The PDK used here is ASAP7 with modified .lib files: the timing, capacitance and power values were changed, while the .lef, .gds and wire RC files are unchanged. All results below are for the modified .lib, and differ from what the original PDK gives.

`src/rtl/restoring_div_core.sv`:
```
// restoring_div_core: sequential restoring divider, one quotient bit per clock; optional RESTORING_DIV_ZERO_CHECK_EN short-cuts divide-by-zero
module restoring_div_core #(
    parameter int WIDTH = 4
) (
    input  logic             clk,
    input  logic             rst,
    input  logic             start,
    input  logic [WIDTH-1:0] dividend,
    input  logic [WIDTH-1:0] divisor,
    output logic             busy,
    output logic             done,
    output logic [WIDTH-1:0] quotient,
    output logic [WIDTH-1:0] remainder,
    output logic             div_by_zero,
    output logic             ld_q,
    output logic [WIDTH-1:0] q_data
);
    localparam int CW = $clog2(WIDTH + 1);
`ifdef RESTORING_DIV_ZERO_CHECK_EN
    localparam bit ZERO_CHK = 1'b1;
`else
    localparam bit ZERO_CHK = 1'b0;
`endif
    typedef enum logic [1:0] {IDLE, RUN, DONE} state_t;
    state_t           state_q;
    logic [WIDTH-1:0] a_q, a_d, qr_q, qr_d, m_q, quot_q, rem_q;
    logic [WIDTH:0]   a_sh, a_diff;
    logic [CW-1:0]    cnt_q;
    logic             busy_q, done_q, dbz_q, zero_skip;
    // One restoring step: shift {A,Q} left, trial-subtract M, restore on a negative result.
    // The partial remainder stays below M, so its restored value always fits in WIDTH bits.
    always_comb begin
        a_sh      = {a_q, qr_q[WIDTH-1]};
        a_diff    = a_sh - {1'b0, m_q};
        a_d       = a_diff[WIDTH] ? a_sh[WIDTH-1:0] : a_diff[WIDTH-1:0];
        qr_d      = {qr_q[WIDTH-2:0], ~a_diff[WIDTH]};
        zero_skip = ZERO_CHK && (divisor == '0);
    end
    // Control FSM with registered results; reset discards any in-flight division.
    always_ff @(posedge clk) begin
        if (rst) begin
            state_q <= IDLE;
            a_q     <= '0;
            qr_q    <= '0;
            m_q     <= '0;
            cnt_q   <= '0;
            quot_q  <= '0;
            rem_q   <= '0;
            busy_q  <= 1'b0;
            done_q  <= 1'b0;
            dbz_q   <= 1'b0;
        end else begin
            case (state_q)
                IDLE: if (start) begin
                    a_q     <= '0;
                    qr_q    <= dividend;
                    m_q     <= divisor;
                    cnt_q   <= CW'(WIDTH);
                    busy_q  <= 1'b1;
                    quot_q  <= zero_skip ? '1 : '0;
                    rem_q   <= zero_skip ? dividend : '0;
                    dbz_q   <= zero_skip;
                    done_q  <= zero_skip;
                    state_q <= zero_skip ? DONE : RUN;
                end
                RUN: begin
                    a_q   <= a_d;
                    qr_q  <= qr_d;
                    cnt_q <= cnt_q - 1'b1;
                    if (cnt_q == CW'(1)) begin
                        quot_q  <= qr_d;
                        rem_q   <= a_d;
                        done_q  <= 1'b1;
                        state_q <= DONE;
                    end
                end
                DONE: begin
                    done_q  <= 1'b0;
                    busy_q  <= 1'b0;
                    state_q <= IDLE;
                end
                default: state_q <= IDLE;
            endcase
        end
    end
    assign busy        = busy_q;
    assign done        = done_q;
    assign ld_q        = done_q;
    assign quotient    = quot_q;
    assign q_data      = quot_q;
    assign remainder   = rem_q;
    assign div_by_zero = dbz_q;
endmodule

```
`config.mk`:
```
export PLATFORM = asap7
export DESIGN_NAME = restoring_div_core
export DESIGN_NICKNAME = d
export VERILOG_FILES = /design/src/rtl/restoring_div_core.sv
export SDC_FILE = /design/constraint.sdc
export NUM_CORES = 1
export LEC_CHECK = 0
export ABC_AREA = 0
export BUFFER_PORTS_ARGS = -buffer_cell BUFx2_ASAP7_75t_R
export CAP_MARGIN = 20
export CORE_UTILIZATION = 60
export CORNER = WC
export CTS_CLUSTER_SIZE = 12
export DETAILED_ROUTE_END_ITERATION = 12
export GPL_TIMING_DRIVEN = 0
export HOLD_SLACK_MARGIN = 8.0
export PLACE_DENSITY = 0.86
export SKIP_CTS_REPAIR_TIMING = 1
export SLEW_MARGIN = 5
export SYNTH_ARGS = -nofsm -noshare
export SYNTH_HDL_FRONTEND = slang
export SYNTH_SLANG_ARGS = --single-unit
export WC_NLDM_LIB_FILES = /design/modified/asap7sc7p5t_AO_RVT_SS_nldm_211120.lib /design/modified/asap7sc7p5t_INVBUF_RVT_SS_nldm_220122.lib /design/modified/asap7sc7p5t_OA_RVT_SS_nldm_211120.lib /design/modified/asap7sc7p5t_SIMPLE_RVT_SS_nldm_211120.lib /design/modified/asap7sc7p5t_SEQ_RVT_SS_nldm_220123.lib
```
`constraint.sdc`:
```
# times in ps, capacitances in fF
create_clock -name clk -period 1174 [get_ports clk]
set_input_delay 58.7 -clock clk [delete_from_list [all_inputs] [get_ports clk]]
set_output_delay 58.7 -clock clk [all_outputs]
set_load 2 [all_outputs]
```
`asap7_excerpts/config.mk`:
```
# From asap7/config.mk (excerpt)
# A value set with ?= is a default, which the design's own settings replace.
export DONT_USE_CELLS          = *x1p*_ASAP7* *xp*_ASAP7*
export DONT_USE_CELLS          += SDF* ICG*
export PLACE_DENSITY ?= 0.60
export MIN_ROUTING_LAYER       ?= M2
export MIN_CLK_ROUTING_LAYER   ?= M4
export MAX_ROUTING_LAYER       ?= M7
```
`asap7_excerpts/tech.lef`:
```
# From asap7/lef/asap7_tech_1x_201209.lef (excerpt)
LAYER M2
  TYPE ROUTING ;
  DIRECTION HORIZONTAL ;
  WIDTH 0.018 ;
  PITCH 0.045 0.036 ;
END M2
LAYER M3
  TYPE ROUTING ;
  DIRECTION VERTICAL ;
  PITCH 0.036 ;
  WIDTH 0.018 ;
END M3
LAYER M4
  TYPE ROUTING ;
  DIRECTION HORIZONTAL ;
  PITCH 0.048 ;
  WIDTH 0.024 ;
END M4
LAYER M5
  TYPE ROUTING ;
  DIRECTION VERTICAL ;
  PITCH 0.048 ;
  WIDTH 0.024 ;
END M5
LAYER M6
  TYPE ROUTING ;
  DIRECTION HORIZONTAL ;
  PITCH 0.064 ;
  WIDTH 0.032 ;
END M6
LAYER M7
  TYPE ROUTING ;
  DIRECTION VERTICAL ;
  PITCH 0.064 ;
  WIDTH 0.032 ;
  TYPE ROUTING ;
  DIRECTION VERTICAL ;
END M7
# From asap7/lef/asap7sc7p5t_28_R_1x_220121a.lef (excerpt)
SITE asap7sc7p5t
  CLASS CORE ;
  SIZE 0.054 BY 0.270 ;
END asap7sc7p5t
```
`asap7_excerpts/setRC.tcl`:
```
# From asap7/setRC.tcl (excerpt)
# Resistance in kohm and capacitance in fF, per um of wire. Final timing uses extracted values instead.
set_layer_rc -layer M2 -resistance 4.62311E-02 -capacitance 1.84542E-01
set_layer_rc -layer M3 -resistance 3.63251E-02 -capacitance 1.53955E-01
set_layer_rc -layer M4 -resistance 2.03083E-02 -capacitance 1.89434E-01
set_layer_rc -layer M5 -resistance 1.93005E-02 -capacitance 1.71593E-01
set_layer_rc -layer M6 -resistance 1.18619E-02 -capacitance 1.76146E-01
set_layer_rc -layer M7 -resistance 1.25311E-02 -capacitance 1.47030E-01
set_wire_rc -signal -resistance 3.23151E-02 -capacitance 1.73323E-01
set_wire_rc -clock -resistance 5.13971E-02 -capacitance 1.44549E-01
```
`asap7_excerpts/modified/cells.lib`:
```
/* modified .lib (not the original values) */
/* An excerpt, not the whole library; the values are the modified ones that the flow read. Cells:
   for some kinds of gate, the type with the most total area after synthesis of the first run. Some
   cells of the worst setup path after synthesis of the first run are included. Delay tables are
   given for some arcs of that path, cut to the rows and columns near its slews and loads. Where
   several tables fit an arc's edges, the slowest sets its delay; tables that set no delay on this
   path are left out. Further tables are examples, with their first few index points only. Units and
   nominal conditions, the same in each file, are given once. Other cells, attributes and tables are
   omitted. */
/* /design/modified/asap7sc7p5t_AO_RVT_SS_nldm_211120.lib (modified) */
library (asap7sc7p5t_AO_RVT_SS_nldm_211120) {
  delay_model : table_lookup;
  capacitive_load_unit (1,ff);
  leakage_power_unit : "1pW";
  time_unit : "1ps";
  voltage_unit : "1V";
  nom_voltage : 0.63;
  lu_table_template (delay_template_7x7_x1) {
    variable_1 : input_net_transition;
    variable_2 : total_output_net_capacitance;
  }
  cell (AO221x1_ASAP7_75t_R) {
    area : 0.1458;
    leakage_power () {
      value : 2002.92;
    }
    pin (Y) {
      direction : output;
      function : "(A1 * A2) + (B1 * B2) + (C)";
      timing () {
        related_pin : "C";
        timing_sense : positive_unate;
        timing_type : combinational;
        when : "(A1 * !A2 * !B1 * !B2)";
        cell_rise (delay_template_7x7_x1) {
          index_1 ("40, 80, 160");
          index_2 ("0.72, 1.44");
          values ( \
            "50.4948, 57.3882", \
            "64.6377, 71.7449", \
            "84.4246, 91.973" \
          );
        }
      }
    }
    pin (A1) {
      direction : input;
      capacitance : 0.389068;
    }
    pin (A2) {
      direction : input;
      capacitance : 0.360155;
    }
    pin (B1) {
      direction : input;
      capacitance : 0.430454;
    }
    pin (B2) {
      direction : input;
      capacitance : 0.401444;
    }
    pin (C) {
      direction : input;
      capacitance : 0.398627;
    }
  }
}
/* /design/modified/asap7sc7p5t_INVBUF_RVT_SS_nldm_220122.lib (modified) */
library (asap7sc7p5t_INVBUF_RVT_SS_nldm_211120) {
  lu_table_template (delay_template_7x7_x1) {
    variable_1 : input_net_transition;
    variable_2 : total_output_net_capacitance;
  }
  power_lut_template (power_template_7x7_x1) {
    variable_1 : input_transition_time;
    variable_2 : total_output_net_capacitance;
  }
  cell (BUFx2_ASAP7_75t_R) {
    area : 0.0729;
    leakage_power () {
      value : 2112.21;
    }
    pin (Y) {
      direction : output;
      function : "A";
      timing () {
        related_pin : "A";
        timing_sense : positive_unate;
        timing_type : combinational;
        cell_rise (delay_template_7x7_x1) {
          index_1 ("20, 40");
          index_2 ("1.44, 2.88");
          values ( \
            "31.9898, 37.6323", \
            "39.2711, 44.9356" \
          );
        }
      }
      internal_power () {
        related_pin : "A";
        rise_power (power_template_7x7_x1) {
          index_1 ("5, 10");
          index_2 ("1.44, 2.88, 5.76");
          values ( \
            "0.0999618, 0.104515, 0.108078", \
            "0.0985799, 0.10298, 0.106581" \
          );
        }
      }
    }
    pin (A) {
      direction : input;
      capacitance : 0.541955;
    }
  }
  cell (INVx1_ASAP7_75t_R) {
    area : 0.04374;
    leakage_power () {
      value : 1251.67;
    }
    pin (Y) {
      direction : output;
      function : "!A";
      timing () {
        related_pin : "A";
        timing_sense : negative_unate;
        timing_type : combinational;
        cell_fall (delay_template_7x7_x1) {
          index_1 ("160, 320");
          index_2 ("1.44, 2.88");
          values ( \
            "67.1208, 91.9414", \
            "91.0348, 125.909" \
          );
        }
      }
      internal_power () {
        related_pin : "A";
        rise_power (power_template_7x7_x1) {
          index_1 ("5, 10");
          index_2 ("0.72, 1.44");
          values ( \
            "0.048898, 0.0496528", \
            "0.0475002, 0.0485761" \
          );
        }
      }
    }
    pin (A) {
      direction : input;
      capacitance : 0.625067;
    }
  }
}
/* /design/modified/asap7sc7p5t_OA_RVT_SS_nldm_211120.lib (modified) */
library (asap7sc7p5t_OA_RVT_SS_nldm_211120) {
  lu_table_template (delay_template_7x7_x1) {
    variable_1 : input_net_transition;
    variable_2 : total_output_net_capacitance;
  }
  cell (OA211x2_ASAP7_75t_R) {
    area : 0.11664;
    pin (Y) {
      direction : output;
      function : "(A1 * B * C) + (A2 * B * C)";
      timing () {
        related_pin : "B";
        timing_sense : positive_unate;
        timing_type : combinational;
        when : "(A1 * !A2 * C)";
        cell_rise (delay_template_7x7_x1) {
          index_1 ("10, 20, 40");
          index_2 ("1.44, 2.88");
          values ( \
            "39.0512, 45.378", \
            "41.6145, 47.9348", \
            "46.6424, 52.9432" \
          );
        }
      }
    }
    pin (A1) {
      direction : input;
      capacitance : 0.425367;
    }
    pin (A2) {
      direction : input;
      capacitance : 0.452519;
    }
    pin (B) {
      direction : input;
      capacitance : 0.343045;
    }
    pin (C) {
      direction : input;
      capacitance : 0.352647;
    }
  }
  cell (OA21x2_ASAP7_75t_R) {
    area : 0.10206;
    leakage_power () {
      value : 3618.74;
    }
    pin (Y) {
      direction : output;
      function : "(A1 * B) + (A2 * B)";
    }
    pin (A1) {
      direction : input;
      capacitance : 0.482225;
    }
    pin (A2) {
      direction : input;
      capacitance : 0.510349;
    }
    pin (B) {
      direction : input;
      capacitance : 0.499712;
    }
  }
}
/* /design/modified/asap7sc7p5t_SIMPLE_RVT_SS_nldm_211120.lib (modified) */
library (asap7sc7p5t_SIMPLE_RVT_SS_nldm_211120) {
  lu_table_template (delay_template_7x7_x1) {
    variable_1 : input_net_transition;
    variable_2 : total_output_net_capacitance;
  }
  cell (AND3x1_ASAP7_75t_R) {
    area : 0.08748;
    leakage_power () {
      value : 1537.96;
    }
    pin (Y) {
      direction : output;
      function : "(A * B * C)";
      timing () {
        related_pin : "A";
        timing_sense : positive_unate;
        timing_type : combinational;
        cell_rise (delay_template_7x7_x1) {
          index_1 ("5, 10, 20");
          index_2 ("0.72, 1.44, 2.88");
          values ( \
            "49.5154, 58.523, 74.1498", \
            "51.3844, 60.3389, 76.0104", \
            "55.6687, 64.6495, 80.31" \
          );
        }
      }
    }
    pin (A) {
      direction : input;
      capacitance : 0.619995;
    }
    pin (B) {
      direction : input;
      capacitance : 0.57758;
    }
    pin (C) {
      direction : input;
      capacitance : 0.576688;
    }
  }
  cell (FAx1_ASAP7_75t_R) {
    area : 0.20412;
    leakage_power () {
      value : 2615.4;
    }
    pin (CON) {
      direction : output;
      function : "(!A * !B) + (!A * !CI) + (!B * !CI)";
    }
    pin (SN) {
      direction : output;
      function : "(A * B * !CI) + (A * !B * CI) + (!A * B * CI) + (!A * !B * !CI)";
      timing () {
        related_pin : "CON";
        timing_sense : negative_unate;
        timing_type : combinational_fall;
        when : "(A * B * !CI)";
        cell_fall (delay_template_7x7_x1) {
          index_1 ("80, 160, 320");
          index_2 ("0.72, 1.44, 2.88");
          values ( \
            "52.5385, 66.4436, 88.2261", \
            "69.5242, 89.04, 119.081", \
            "92.5131, 119.342, 161.485" \
          );
        }
      }
    }
    pin (A) {
      direction : input;
      capacitance : 1.95045;
    }
    pin (B) {
      direction : input;
      capacitance : 2.13413;
    }
    pin (CI) {
      direction : input;
      capacitance : 1.61948;
    }
  }
  cell (NAND2x1_ASAP7_75t_R) {
    area : 0.08748;
    leakage_power () {
      value : 1631.84;
    }
    pin (Y) {
      direction : output;
      function : "(!A) + (!B)";
      timing () {
        related_pin : "B";
        timing_sense : negative_unate;
        timing_type : combinational;
        cell_fall (delay_template_7x7_x1) {
          index_1 ("40, 80, 160, 320");
          index_2 ("1.44, 2.88");
          values ( \
            "27.4191, 37.0161", \
            "35.6574, 48.9279", \
            "46.0185, 64.244", \
            "57.8601, 83.1986" \
          );
        }
      }
    }
    pin (A) {
      direction : input;
      capacitance : 1.07288;
    }
    pin (B) {
      direction : input;
      capacitance : 1.07236;
    }
  }
  cell (NOR2x1_ASAP7_75t_R) {
    area : 0.08748;
    leakage_power () {
      value : 1704.19;
    }
    pin (Y) {
      direction : output;
      function : "(!A * !B)";
      timing () {
        related_pin : "A";
        timing_sense : negative_unate;
        timing_type : combinational;
        cell_rise (delay_template_7x7_x1) {
          index_1 ("5, 10");
          index_2 ("0.72, 1.44, 2.88");
          values ( \
            "13.8053, 18.4089, 27.5156", \
            "15.421, 20.0588, 29.2029" \
          );
        }
      }
    }
    pin (A) {
      direction : input;
      capacitance : 1.03423;
    }
    pin (B) {
      direction : input;
      capacitance : 1.05122;
    }
  }
  cell (OR3x1_ASAP7_75t_R) {
    area : 0.08748;
    leakage_power () {
      value : 1394.02;
    }
    pin (Y) {
      direction : output;
      function : "(A) + (B) + (C)";
      timing () {
        related_pin : "A";
        timing_sense : positive_unate;
        timing_type : combinational;
        cell_rise (delay_template_7x7_x1) {
          index_1 ("5, 10, 20");
          index_2 ("0.72, 1.44");
          values ( \
            "16.9407, 21.2324", \
            "18.4765, 22.7893", \
            "21.5392, 25.8291" \
          );
        }
      }
    }
    pin (A) {
      direction : input;
      capacitance : 0.52172;
    }
    pin (B) {
      direction : input;
      capacitance : 0.485358;
    }
    pin (C) {
      direction : input;
      capacitance : 0.485853;
    }
  }
  cell (TIELOx1_ASAP7_75t_R) {
    area : 0.04374;
    leakage_power () {
      value : 2.18084;
    }
    pin (L) {
      direction : output;
      function : "0";
    }
  }
  cell (XNOR2x2_ASAP7_75t_R) {
    area : 0.16038;
    leakage_power () {
      value : 4263.95;
    }
    pin (Y) {
      direction : output;
      function : "(A * B) + (!A * !B)";
      timing () {
        related_pin : "A";
        timing_sense : positive_unate;
        timing_type : combinational;
        when : "B";
        cell_rise (delay_template_7x7_x1) {
          index_1 ("5, 10");
          index_2 ("1.44, 2.88");
          values ( \
            "53.495, 63.3675", \
            "55.7151, 65.5911" \
          );
        }
      }
    }
    pin (A) {
      direction : input;
      capacitance : 1.06459;
    }
    pin (B) {
      direction : input;
      capacitance : 1.01337;
    }
  }
}
/* /design/modified/asap7sc7p5t_SEQ_RVT_SS_nldm_220123.lib (modified) */
library (asap7sc7p5t_SEQ_RVT_SS_nldm_220123) {
  lu_table_template (delay_template_7x7) {
    variable_1 : input_net_transition;
    variable_2 : total_output_net_capacitance;
  }
  power_lut_template (passive_power_template_7x1) {
    variable_1 : input_transition_time;
  }
  cell (DFFHQNx1_ASAP7_75t_R) {
    area : 0.2916;
    leakage_power () {
      value : 5352.01;
    }
    pin (QN) {
      direction : output;
      function : "IQN";
      timing () {
        related_pin : "CLK";
        timing_sense : non_unate;
        timing_type : rising_edge;
        cell_fall (delay_template_7x7) {
          index_1 ("5, 10");
          index_2 ("0.72, 1.44");
          values ( \
            "66.1856, 74.1614", \
            "67.926, 75.8977" \
          );
        }
      }
    }
    pin (CLK) {
      direction : input;
      capacitance : 0.410907;
      internal_power () {
        when : "(!D * !QN)";
        fall_power (passive_power_template_7x1) {
          index_1 ("5, 10, 20");
          values ( \
            "0.410685, 0.408771, 0.405043" \
          );
        }
      }
    }
    pin (D) {
      direction : input;
      capacitance : 0.482748;
    }
    ff (IQN,IQNN) {
      clocked_on : "CLK";
      next_state : "!D";
    }
  }
}
```
Results with the modified .lib:
# [Cells and area after synthesis of the first run, for the excerpt's cell types]
[synth_cell_usage] lib_cell="DFFHQNx1" n=27 area_um2=7.873
[synth_cell_usage] lib_cell="BUFx2" n=19 area_um2=1.385
[synth_cell_usage] lib_cell="INVx1" n=29 area_um2=1.268
[synth_cell_usage] lib_cell="OA21x2" n=12 area_um2=1.225
[synth_cell_usage] lib_cell="OA211x2" n=10 area_um2=1.166
[synth_cell_usage] lib_cell="AO221x1" n=7 area_um2=1.021
[synth_cell_usage] lib_cell="AND3x1" n=11 area_um2=0.962
[synth_cell_usage] lib_cell="NOR2x1" n=10 area_um2=0.875
[synth_cell_usage] lib_cell="NAND2x1" n=9 area_um2=0.787
[synth_cell_usage] lib_cell="OR3x1" n=6 area_um2=0.525
[synth_cell_usage] lib_cell="FAx1" n=2 area_um2=0.408
[synth_cell_usage] lib_cell="XNOR2x2" n=2 area_um2=0.321
[synth_cell_usage] lib_cell="TIELOx1" n=1 area_um2=0.044
[synth_cell_usage] lib_cell="types not in the excerpt (15)" n=37 area_um2=4.082
[synth_cell_usage] lib_cell="all cells" n=182 area_um2=21.943

# [Cell delays on the worst setup path before layout of the first run]
# No wires, ideal clock.
[synth_launch] path_kind="register to register" launch_clk_at_ps=0.0
[synth_path_arcs] lib_cell="DFFHQNx1" arc="CLK->QN" edge_in_out="rise->fall" in_slew_ps=0.0 fanout=2 load_fF=1.05 cell_delay_ps=68.1 out_arrival_ps=68.1
[synth_path_arcs] lib_cell="INVx1" arc="A->Y" edge_in_out="fall->rise" in_slew_ps=33.5 fanout=5 load_fF=3.81 cell_delay_ps=61.8 out_arrival_ps=129.9
[synth_path_arcs] lib_cell="NAND2x1" arc="B->Y" edge_in_out="rise->fall" in_slew_ps=92.2 fanout=1 load_fF=1.62 cell_delay_ps=39.0 out_arrival_ps=168.9
[synth_path_arcs] lib_cell="FAx1" arc="CI->CON" edge_in_out="fall->rise" in_slew_ps=45.7 fanout=5 load_fF=3.76 cell_delay_ps=130.3 out_arrival_ps=299.2
[synth_path_arcs] lib_cell="INVx1" arc="A->Y" edge_in_out="rise->fall" in_slew_ps=226.9 fanout=1 load_fF=1.62 cell_delay_ps=80.7 out_arrival_ps=380.0
[synth_path_arcs] lib_cell="FAx1" arc="CI->CON" edge_in_out="fall->rise" in_slew_ps=94.7 fanout=1 load_fF=1.01 cell_delay_ps=92.4 out_arrival_ps=472.4
[synth_path_arcs] lib_cell="FAx1" arc="CON->SN" edge_in_out="rise->fall" in_slew_ps=131.1 fanout=1 load_fF=0.62 cell_delay_ps=61.1 out_arrival_ps=533.4
[synth_path_arcs] lib_cell="INVx1" arc="A->Y" edge_in_out="fall->rise" in_slew_ps=83.1 fanout=1 load_fF=0.39 cell_delay_ps=34.9 out_arrival_ps=568.3
[synth_path_arcs] lib_cell="AO221x1" arc="C->Y" edge_in_out="rise->rise" in_slew_ps=43.3 fanout=1 load_fF=0.34 cell_delay_ps=48.0 out_arrival_ps=616.4
[synth_path_arcs] lib_cell="OA211x2" arc="B->Y" edge_in_out="rise->rise" in_slew_ps=22.8 fanout=2 load_fF=0.84 cell_delay_ps=39.7 out_arrival_ps=656.1
[synth_path_arcs] lib_cell="AO32x1" arc="B2->Y" edge_in_out="rise->rise" in_slew_ps=21.7 fanout=1 load_fF=0.54 cell_delay_ps=47.5 out_arrival_ps=703.5
[synth_path_arcs] lib_cell="BUFx2" arc="A->Y" edge_in_out="rise->rise" in_slew_ps=25.7 fanout=1 load_fF=0.48 cell_delay_ps=30.3 out_arrival_ps=733.8
[synth_capture] arrival_ps=733.8 required_ps=1147.4 setup_slack_ps=413.5

Results with the modified .lib:
==> impl_metrics.env, run 1 <==
export IMPL_gp_congestion=0.518
export IMPL_synth_most_common_cell="INVx1"
export IMPL_fin_skew_ps=8.99
export IMPL_start_util=0.616
export IMPL_final_nets=225
export IMPL_die_area_sq_um=64.8
export IMPL_ios=27
export IMPL_clk_path_buf_depth=2
export IMPL_coreArea_sq_um=35.6
export IMPL_period_needed_ps=856
export IMPL_syn_to_final_growth_pct=16.3
export IMPL_holdPathEnd="qr_q[2]"
export IMPL_dr_pass1_iters=2
export IMPL_peakVddDrop_mv=0.654
export IMPL_leakage_nw=439
export IMPL_grt_pass1_wl_um=657
export IMPL_power_mw=0.0464
export IMPL_synth_top_area_share=0.359
export IMPL_layout_drive_gt1_share=0.422
export IMPL_m2_length_um=145
export IMPL_relSlewSlack=0.219
export IMPL_async_flop_share=0
export IMPL_finalCritPeriodShare=0.729
export IMPL_ys_warn_count=1
export IMPL_final_hold_viol_count=0
export IMPL_setup_tns_ps=0
export IMPL_root_buffer="BUFx2"
export IMPL_min_delay_start="dividend[2]"
export IMPL_wl_per_cell_um=1.56
export IMPL_grt_pass1_vias=1521
export IMPL_wl_um=399
export IMPL_worst_pin_slew_ps=250
export IMPL_r2r_start="m_q[0]"
export IMPL_dr_wl_m3_um=200
export IMPL_syn_avg_cell_area_sq_um=0.121
export IMPL_setup_viol=0
export IMPL_overflow=0
export IMPL_timing_rr_end="remainder[2]"
export IMPL_drc=0
export IMPL_port_buffers=25
export IMPL_slew_violations=0
export IMPL_syn_instance_count=182
export IMPL_yosys_top_cells_area="DFFHQNx1 (36%), BUFx2 (6.3%), INVx1 (5.8%), OA21x2 (5.6%), OA211x2 (5.3%)"
export IMPL_ys_seq_area_frac=0.359
export IMPL_hold_depth=4
export IMPL_hp_class="in2reg"
export IMPL_cp_arrival_ps=922
export IMPL_rsz0062_at_grt="no"
export IMPL_die_width_um=8.05
export IMPL_cts_made_buffers=3
export IMPL_ant_nets=0
export IMPL_fmax_mhz=1170
export IMPL_path_class="reg2reg"
export IMPL_m4WireLength_um=38
export IMPL_cp_start_kind="flop"
export IMPL_syn_cell_area_sq_um=21.9
export IMPL_endpoint_kind="flop"
export IMPL_crit_required_ps=1240
export IMPL_vias_per_cell=6.32
export IMPL_ys_flop_type="DFFHQNx1"
export IMPL_status="finished, final reports clean"
export IMPL_synth_seq_cells=27
export IMPL_ys_types=28
export IMPL_path_clk_slew_ps=78
export IMPL_critPathMaxFanout=5
export IMPL_num_rows=22
export IMPL_r2r_cells=10
export IMPL_clkSinkCount=27
export IMPL_hold_ws_ps=39.2
export IMPL_die_h_um=8.05
export IMPL_drt_iter0_drc=35
export IMPL_rrSetupSlack_ps=318
export IMPL_synth_common_cells="INVx1 (29), DFFHQNx1 (27), BUFx2 (19)"
export IMPL_htree_num_levels=1
export IMPL_synth_top_area_cell="DFFHQNx1"
export IMPL_powerDensity_nw_per_um2=1820
export IMPL_cts_tree="built"
export IMPL_grt_max_degree=17
export IMPL_cap_violations=0
export IMPL_vias=1612
export IMPL_antennaDiodeCount=0
export IMPL_gr_usage_all_layers=0.0785
export IMPL_synth_nets=195
export IMPL_clk_latency_ps=84
export IMPL_post_dp_hpwl_um=296
cell usage in the layout, fill, tap and decap left out, types with 2 or more instances in the layout:
cell type  count
AND2x2        10
OR2x2          4
AO221x1        7
INVx1         29
DFFHQNx1      27
OA21x2        12
OAI22x1        3
BUFx2         47
AO21x1         2
FAx1           2
XNOR2x2        2
NOR2x1        10
AOI21x1        3
OA211x2       10
AND3x1        11
OR3x1          6
AND4x1         3
AO32x1         2
AOI211x1       3
NAND2x1        9
report_power, final:
part,internal [mW],leakage [nW],total (mW),switching (mW)
clock,0.00402,9.50,0.0105,0.00651
combinational,0.00462,306,0.0127,0.00776
sequential,0.0214,123,0.0231,0.00157
how the worst max path moves through the flow:
stage,to,from,depth (start not counted)
after floorplan,remainder[2],m_q[0],10
after global placement,remainder[2],m_q[0],10
after detailed placement,remainder[2],m_q[0],10
after CTS,remainder[2],m_q[0],10
after global routing,remainder[2],m_q[0],10
final,remainder[2],m_q[0],10
cells by family after synthesis:
kind of cell / synth area share
flip-flops: 0.359
AND/OR/NAND/NOR: 0.221
XOR/XNOR: 0.0146
other: 0.00199
buffers and inverters: 0.134
adder cells (fa/ha/maj): 0.0186
AO/OA/AOI/OAI: 0.252
layout make-up:
cell class	count	area, sq um
fill	195	10.1
clock buffer	4	0.481
inverter	30	1.34
tie	1	0.0437
tap	44	1.28
multi-input combinational	103	11.1
timing repair buffer	25	1.82
buffer	21	1.59
sequential	27	7.87
critical path, cell delays in order (launching register included):
cell	delay [ps]
DFFHQNx1	93
INVx1	68
NAND2x1	44
FAx1	144
INVx1	87
FAx1	175
INVx1	47
AO221x1	54
OA211x2	44
AO32x1	50
BUFx2	31
state kept, by name (all words and copies together) (netlist names):
register,count
state_q,2
remainder,4
cnt_q,3
done,1
m_q,4
a_q,4
busy,1
q_data,4
qr_q,4
metrics by stage:
stage | area [sq um] | utilization | worst slack, ps | cells
final | 25.5 | 0.717 | 318 | 255
after global routing | 25.5 | 0.717 | 294 | 255
after CTS | 25.5 | 0.717 | 319 | 255
after detailed placement | 25.0 | 0.704 | 348 | 251
after global placement | 25.0 | 0.704 | 376 | 251
after floorplan | 21.9 | - | 414 | 182
metal layers:
layer  global-route usage  part of all wire  vias to the layer above
M5                 0.0337             0.038                        0
M1                      -                 -                      651
M3                  0.163              0.50                       92
M2                  0.164              0.36                      854
M6                      0                 0                        0
M4                 0.0220             0.095                       15
M7                      0                 0                        -
Power figures use the tool's default switching activity.
==> run 2: changes to the inputs <==
CORE_UTILIZATION = 56   (was 60)
PLACE_DENSITY = 0.81   (was 0.86)
clock period = 850 ps   (was 1174 ps; I/O delays follow)
Results with the modified .lib:
==> run 2 against run 1 <==
Against the previous run:
- worst setup slack lost 250 ps
- clock-buffer cell count is the same
- global-route usage grew 0.13 points
- non-clock buffer count grew 1
- hold slack lost 17 ps
- critical endpoint is now a_q[0]
==> impl_metrics.env, run 2 (same netlist as run 1, synthesis figures left out) <==
export IMPL_drt_iter0_drc=13
export IMPL_gr_usage_all_layers=0.0798
export IMPL_die_area_sq_um=68.2
export IMPL_dp_cells=251
export IMPL_hold_ws_ps=21.8
export IMPL_vias_per_cell=6.20
export IMPL_multi_input_area_sq_um=11.1
export IMPL_final_common_cell="BUFx2"
export IMPL_ios=27
export IMPL_layout_drive_gt1_share=0.425
export IMPL_pwr_share_comb=0.276
export IMPL_finalInstanceArea_sq_um=25.6
export IMPL_seqCellArea_sq_um=7.87
export IMPL_rsz0062_at_grt="no"
export IMPL_pwr_share_seq=0.498
export IMPL_ant_nets=0
export IMPL_peakVddDrop_mv=0.948
export IMPL_dr_pass1_iters=3
export IMPL_root_buffer="BUFx2"
export IMPL_wl_per_cell_um=1.61
export IMPL_instances_no_fill=256
export IMPL_gp_congestion=0.492
export IMPL_p_sw_frac=0.343
export IMPL_path_class="reg2reg"
export IMPL_p_clk_frac=0.225
export IMPL_slew_violations=0
export IMPL_htree_num_levels=1
export IMPL_fmax_mhz=1280
export IMPL_critPathMaxFanout=10
export IMPL_status="finished, final reports clean"
export IMPL_syn_to_final_growth_pct=16.7
export IMPL_crit_required_ps=915
export IMPL_period_needed_ps=779
export IMPL_num_rows=22
export IMPL_wl_um=413
export IMPL_vias=1586
export IMPL_setup_tns_ps=0
export IMPL_port_buffers=25
export IMPL_die_h_um=8.26
export IMPL_p_int_mw=0.0416
export IMPL_clkSinkCount=27
export IMPL_drc=0
export IMPL_clk_path_buf_depth=2
export IMPL_cts_made_buffers=3
export IMPL_switchingPower_mw=0.0219
export IMPL_start_util=0.595
export IMPL_nFillCells=190
export IMPL_powerDensity_nw_per_um2=2500
export IMPL_worst_pin_slew_ps=165
export IMPL_clk_latency_ps=85
export IMPL_hp_class="in2reg"
export IMPL_coreArea_sq_um=36.9
export IMPL_grt_pass1_vias=1529
export IMPL_leakage_nw=440
export IMPL_mostFrequentLayoutCells="BUFx2 (48), INVx1 (29), DFFHQNx1 (27)"
export IMPL_post_dp_hpwl_um=313
export IMPL_setup_viol=0
export IMPL_place_area_sq_um=25.0
export IMPL_power_mw=0.0640
export IMPL_finalCritPeriodShare=0.916
export IMPL_overflow=0
export IMPL_grt_max_degree=17
export IMPL_fin_skew_ps=10.5
export IMPL_cp_arrival_ps=844
export IMPL_grt_pass1_wl_um=685
export IMPL_final_nets=226
export IMPL_cts_tree="built"
export IMPL_final_hold_viol_count=0
export IMPL_antennaDiodeCount=0
export IMPL_path_clk_slew_ps=77
export IMPL_endpoint_kind="flop"
export IMPL_die_width_um=8.26
export IMPL_cp_start_kind="flop"
export IMPL_relSlewSlack=0.483
export IMPL_cap_violations=0
==> run 2: cell types whose count changed in the layout (fill, tap and decap cells not counted) <==
cell   delta
BUFx2     +1
==> run 2: path summary, 6_finish.rpt <==
| path | slack, ps | end | startpoint | cells past startpoint |
|---|---|---|---|---|
| worst max-delay path | 71 | a_q[0] | m_q[0] | 10 |
| worst min-delay path | 22 | qr_q[1] | dividend[1] | 4 |
| worst max register to register | 71 | a_q[0] | m_q[0] | 10 |
| worst min register to register | 97 | busy | busy | 2 |
==> run 2: layout make-up <==
type | count | share of cell area
multi-input cells | 103 | 0.433
flip-flops and latches | 27 | 0.308
tie cells | 1 | 0.00171
repair buffers | 26 | 0.0740
inverters | 30 | 0.0524
plain buffers | 21 | 0.0621
well taps | 44 | 0.0501
clock buffers | 4 | 0.0188
==> run 2: worst max-delay path: stages, from the launching register on <==
cell,delay [ps]
DFFHQNx1,91
INVx1,56
NAND2x1,55
FAx1,79
BUFx2,66
AND2x2,54
AO221x1,82
AOI22x1,99
AND3x1,95
AO221x1,49
BUFx3,30
==> run 2: stage by stage <==
stage | setup slack [ps] | util
floorplan | 89.5 | -
global placement | 49.5 | 0.679
detailed placement | 34.5 | 0.679
CTS | 2.21 | 0.692
global route | 37.9 | 0.694
finish | 71.2 | 0.694
==> run 2: power groups by stage <==
stage,clock network (mW),registers (mW),logic (mW)
finish,0.0144,0.0319,0.0177
global route,0.0155,0.0321,0.0187
CTS,0.0147,0.0319,0.0175
detailed placement,0,0.0330,0.0172
global placement,0,0.0329,0.0169
floorplan,0,0.0327,0.0143
==> run 2: per-layer routing <==
layer / up-vias / GRT usage / routed length (um)
M3: 85 / 0.161 / 206
M2: 832 / 0.175 / 152
M1: 653 / - / -
M5: 0 / 0.0284 / 13
M4: 16 / 0.0240 / 41
M7: - / 0 / 0
M6: 0 / 0 / 0
==> run 3: changes to the inputs <==
RECOVER_POWER = 25   (was default)
SLEW_MARGIN = 20   (was 5)
Results with the modified .lib:
==> run 3 against run 2 <==
Against the previous run:
- non-clock buffer count up 1
- combinational power about the same
- flip-flop and latch count unchanged
- core utilization up 0.20 points
- sequential power about the same
- critical endpoint unchanged
- largest power group unchanged
==> impl_metrics.env, run 3 (same netlist as run 1, synthesis figures left out) <==
export IMPL_leakage_nw=442
export IMPL_cp_cell_sequence="INVx1, NAND2x1, FAx1, BUFx2, BUFx2, AND2x2, AO221x1, AOI22x1, AND3x1, AO221x1, BUFx3"
export IMPL_critical_path_top_delay_family="compound AO/OA/AOI/OAI gates"
export IMPL_vias_per_cell=6.25
export IMPL_post_place_ws_ps=34.5
export IMPL_grt_pass1_wl_um=685
export IMPL_grt_max_degree=17
export IMPL_root_buffer="BUFx2"
export IMPL_status="finished, final reports clean"
export IMPL_relSlewSlack=0.477
export IMPL_overflow=0
export IMPL_final_common_cell="BUFx2"
export IMPL_layout_drive_gt1_share=0.427
export IMPL_peakVddDrop_mv=0.956
export IMPL_wl_um=417
export IMPL_power_mw=0.0643
export IMPL_wl_per_cell_um=1.62
export IMPL_instances_no_fill=257
export IMPL_cts_made_buffers=3
export IMPL_m2_length_um=161
export IMPL_dr_pass1_iters=2
export IMPL_gr_usage_all_layers=0.0798
export IMPL_path_class="reg2reg"
export IMPL_clk_latency_ps=86
export IMPL_endpoint_kind="flop"
export IMPL_syn_to_final_growth_pct=17.0
export IMPL_hold_ws_ps=21.1
export IMPL_setup_tns_ps=0
export IMPL_dr_wl_m3_um=203
export IMPL_coreArea_sq_um=36.9
export IMPL_rsz0062_at_grt="no"
export IMPL_mostFrequentLayoutCells="BUFx2 (49), INVx1 (29), DFFHQNx1 (27)"
export IMPL_clkSinkCount=27
export IMPL_cp_arrival_ps=876
export IMPL_fin_skew_ps=10.5
export IMPL_cp_start_kind="flop"
export IMPL_path_clk_slew_ps=79
export IMPL_drt_iter0_drc=23
export IMPL_finalWorstSetupSlack_ps=39.6
export IMPL_powerDensity_nw_per_um2=2510
export IMPL_num_rows=22
export IMPL_gp_congestion=0.492
export IMPL_htree_num_levels=1
export IMPL_critPathMaxFanout=10
export IMPL_nFillCells=188
export IMPL_seqCellArea_sq_um=7.87
export IMPL_antennaDiodeCount=0
export IMPL_fmax_mhz=1230
export IMPL_die_width_um=8.26
export IMPL_final_nets=227
export IMPL_cts_tree="built"
export IMPL_vias=1606
export IMPL_ant_nets=0
export IMPL_m4WireLength_um=38
export IMPL_finalCritPeriodShare=0.953
export IMPL_hp_class="in2reg"
export IMPL_die_area_sq_um=68.2
export IMPL_crit_buf_inv=4
export IMPL_cp_slowest_stage_delay_ps=101
export IMPL_top_layer_used="M5"
export IMPL_setup_viol=0
export IMPL_cap_violations=0
export IMPL_worst_pin_slew_ps=167
export IMPL_dp_cells=251
export IMPL_final_hold_viol_count=0
export IMPL_port_buffers=25
export IMPL_ios=27
export IMPL_slowest_stage="AOI22x1"
export IMPL_clk_path_buf_depth=2
export IMPL_multi_input_area_sq_um=11.1
export IMPL_drc=0
export IMPL_slew_violations=0
export IMPL_start_util=0.595
export IMPL_crit_required_ps=915
export IMPL_post_dp_hpwl_um=313
export IMPL_die_h_um=8.26
export IMPL_grt_pass1_vias=1529
export IMPL_period_needed_ps=810
run 3: changes by cell type in the layout (fill, tap and decap cells not counted), sizes merged:
cell and change:
BUF +1
run 3: report_power, final:
group          total [mW]  switching, mW  internal [mW]  leakage [nW]
Combinational      0.0179         0.0110        0.00655           309
Clock              0.0145        0.00898        0.00555          9.50
Sequential         0.0319        0.00216         0.0296           123
run 3: stage by stage:
stage	instance area [sq um]	util
6_report	25.7	0.696
5_1_grt	25.7	0.696
4_1_cts	25.5	0.692
3_5_place_dp	25.0	0.679
3_3_place_gp	25.0	0.679
2_1_floorplan	21.9	-
run 3: final timing paths:
check / from / end / slack, ps / cells after the start
max reg2reg: m_q[0] / a_q[0] / 40 / 11
max: m_q[0] / a_q[0] / 40 / 11
min: dividend[1] / qr_q[1] / 21 / 4
min reg2reg: busy / busy / 97 / 2
run 3: worst register-to-register path: stages (launching register included):
cell and delay, ps:
DFFHQNx1 91, INVx1 56, NAND2x1 53, FAx1 83, BUFx2 62, BUFx2 39, AND2x2 48, AO221x1 82
AOI22x1 101, AND3x1 94, AO221x1 49, BUFx3 31
run 3: layer usage:
| layer | vias to the layer above | GRT usage |
|---|---|---|
| M5 | 0 | 0.0284 |
| M3 | 85 | 0.161 |
| M7 | - | 0 |
| M6 | 0 | 0 |
| M1 | 655 | - |
| M2 | 849 | 0.175 |
| M4 | 17 | 0.0240 |
run 3: layout make-up:
type,instances,share of cell area
inverters,30,0.0522
well taps,44,0.0500
repair buffers,27,0.0767
clock buffers,4,0.0187
multi-input cells,103,0.432
tie cells,1,0.00170
flip-flops and latches,27,0.307
plain buffers,21,0.0619
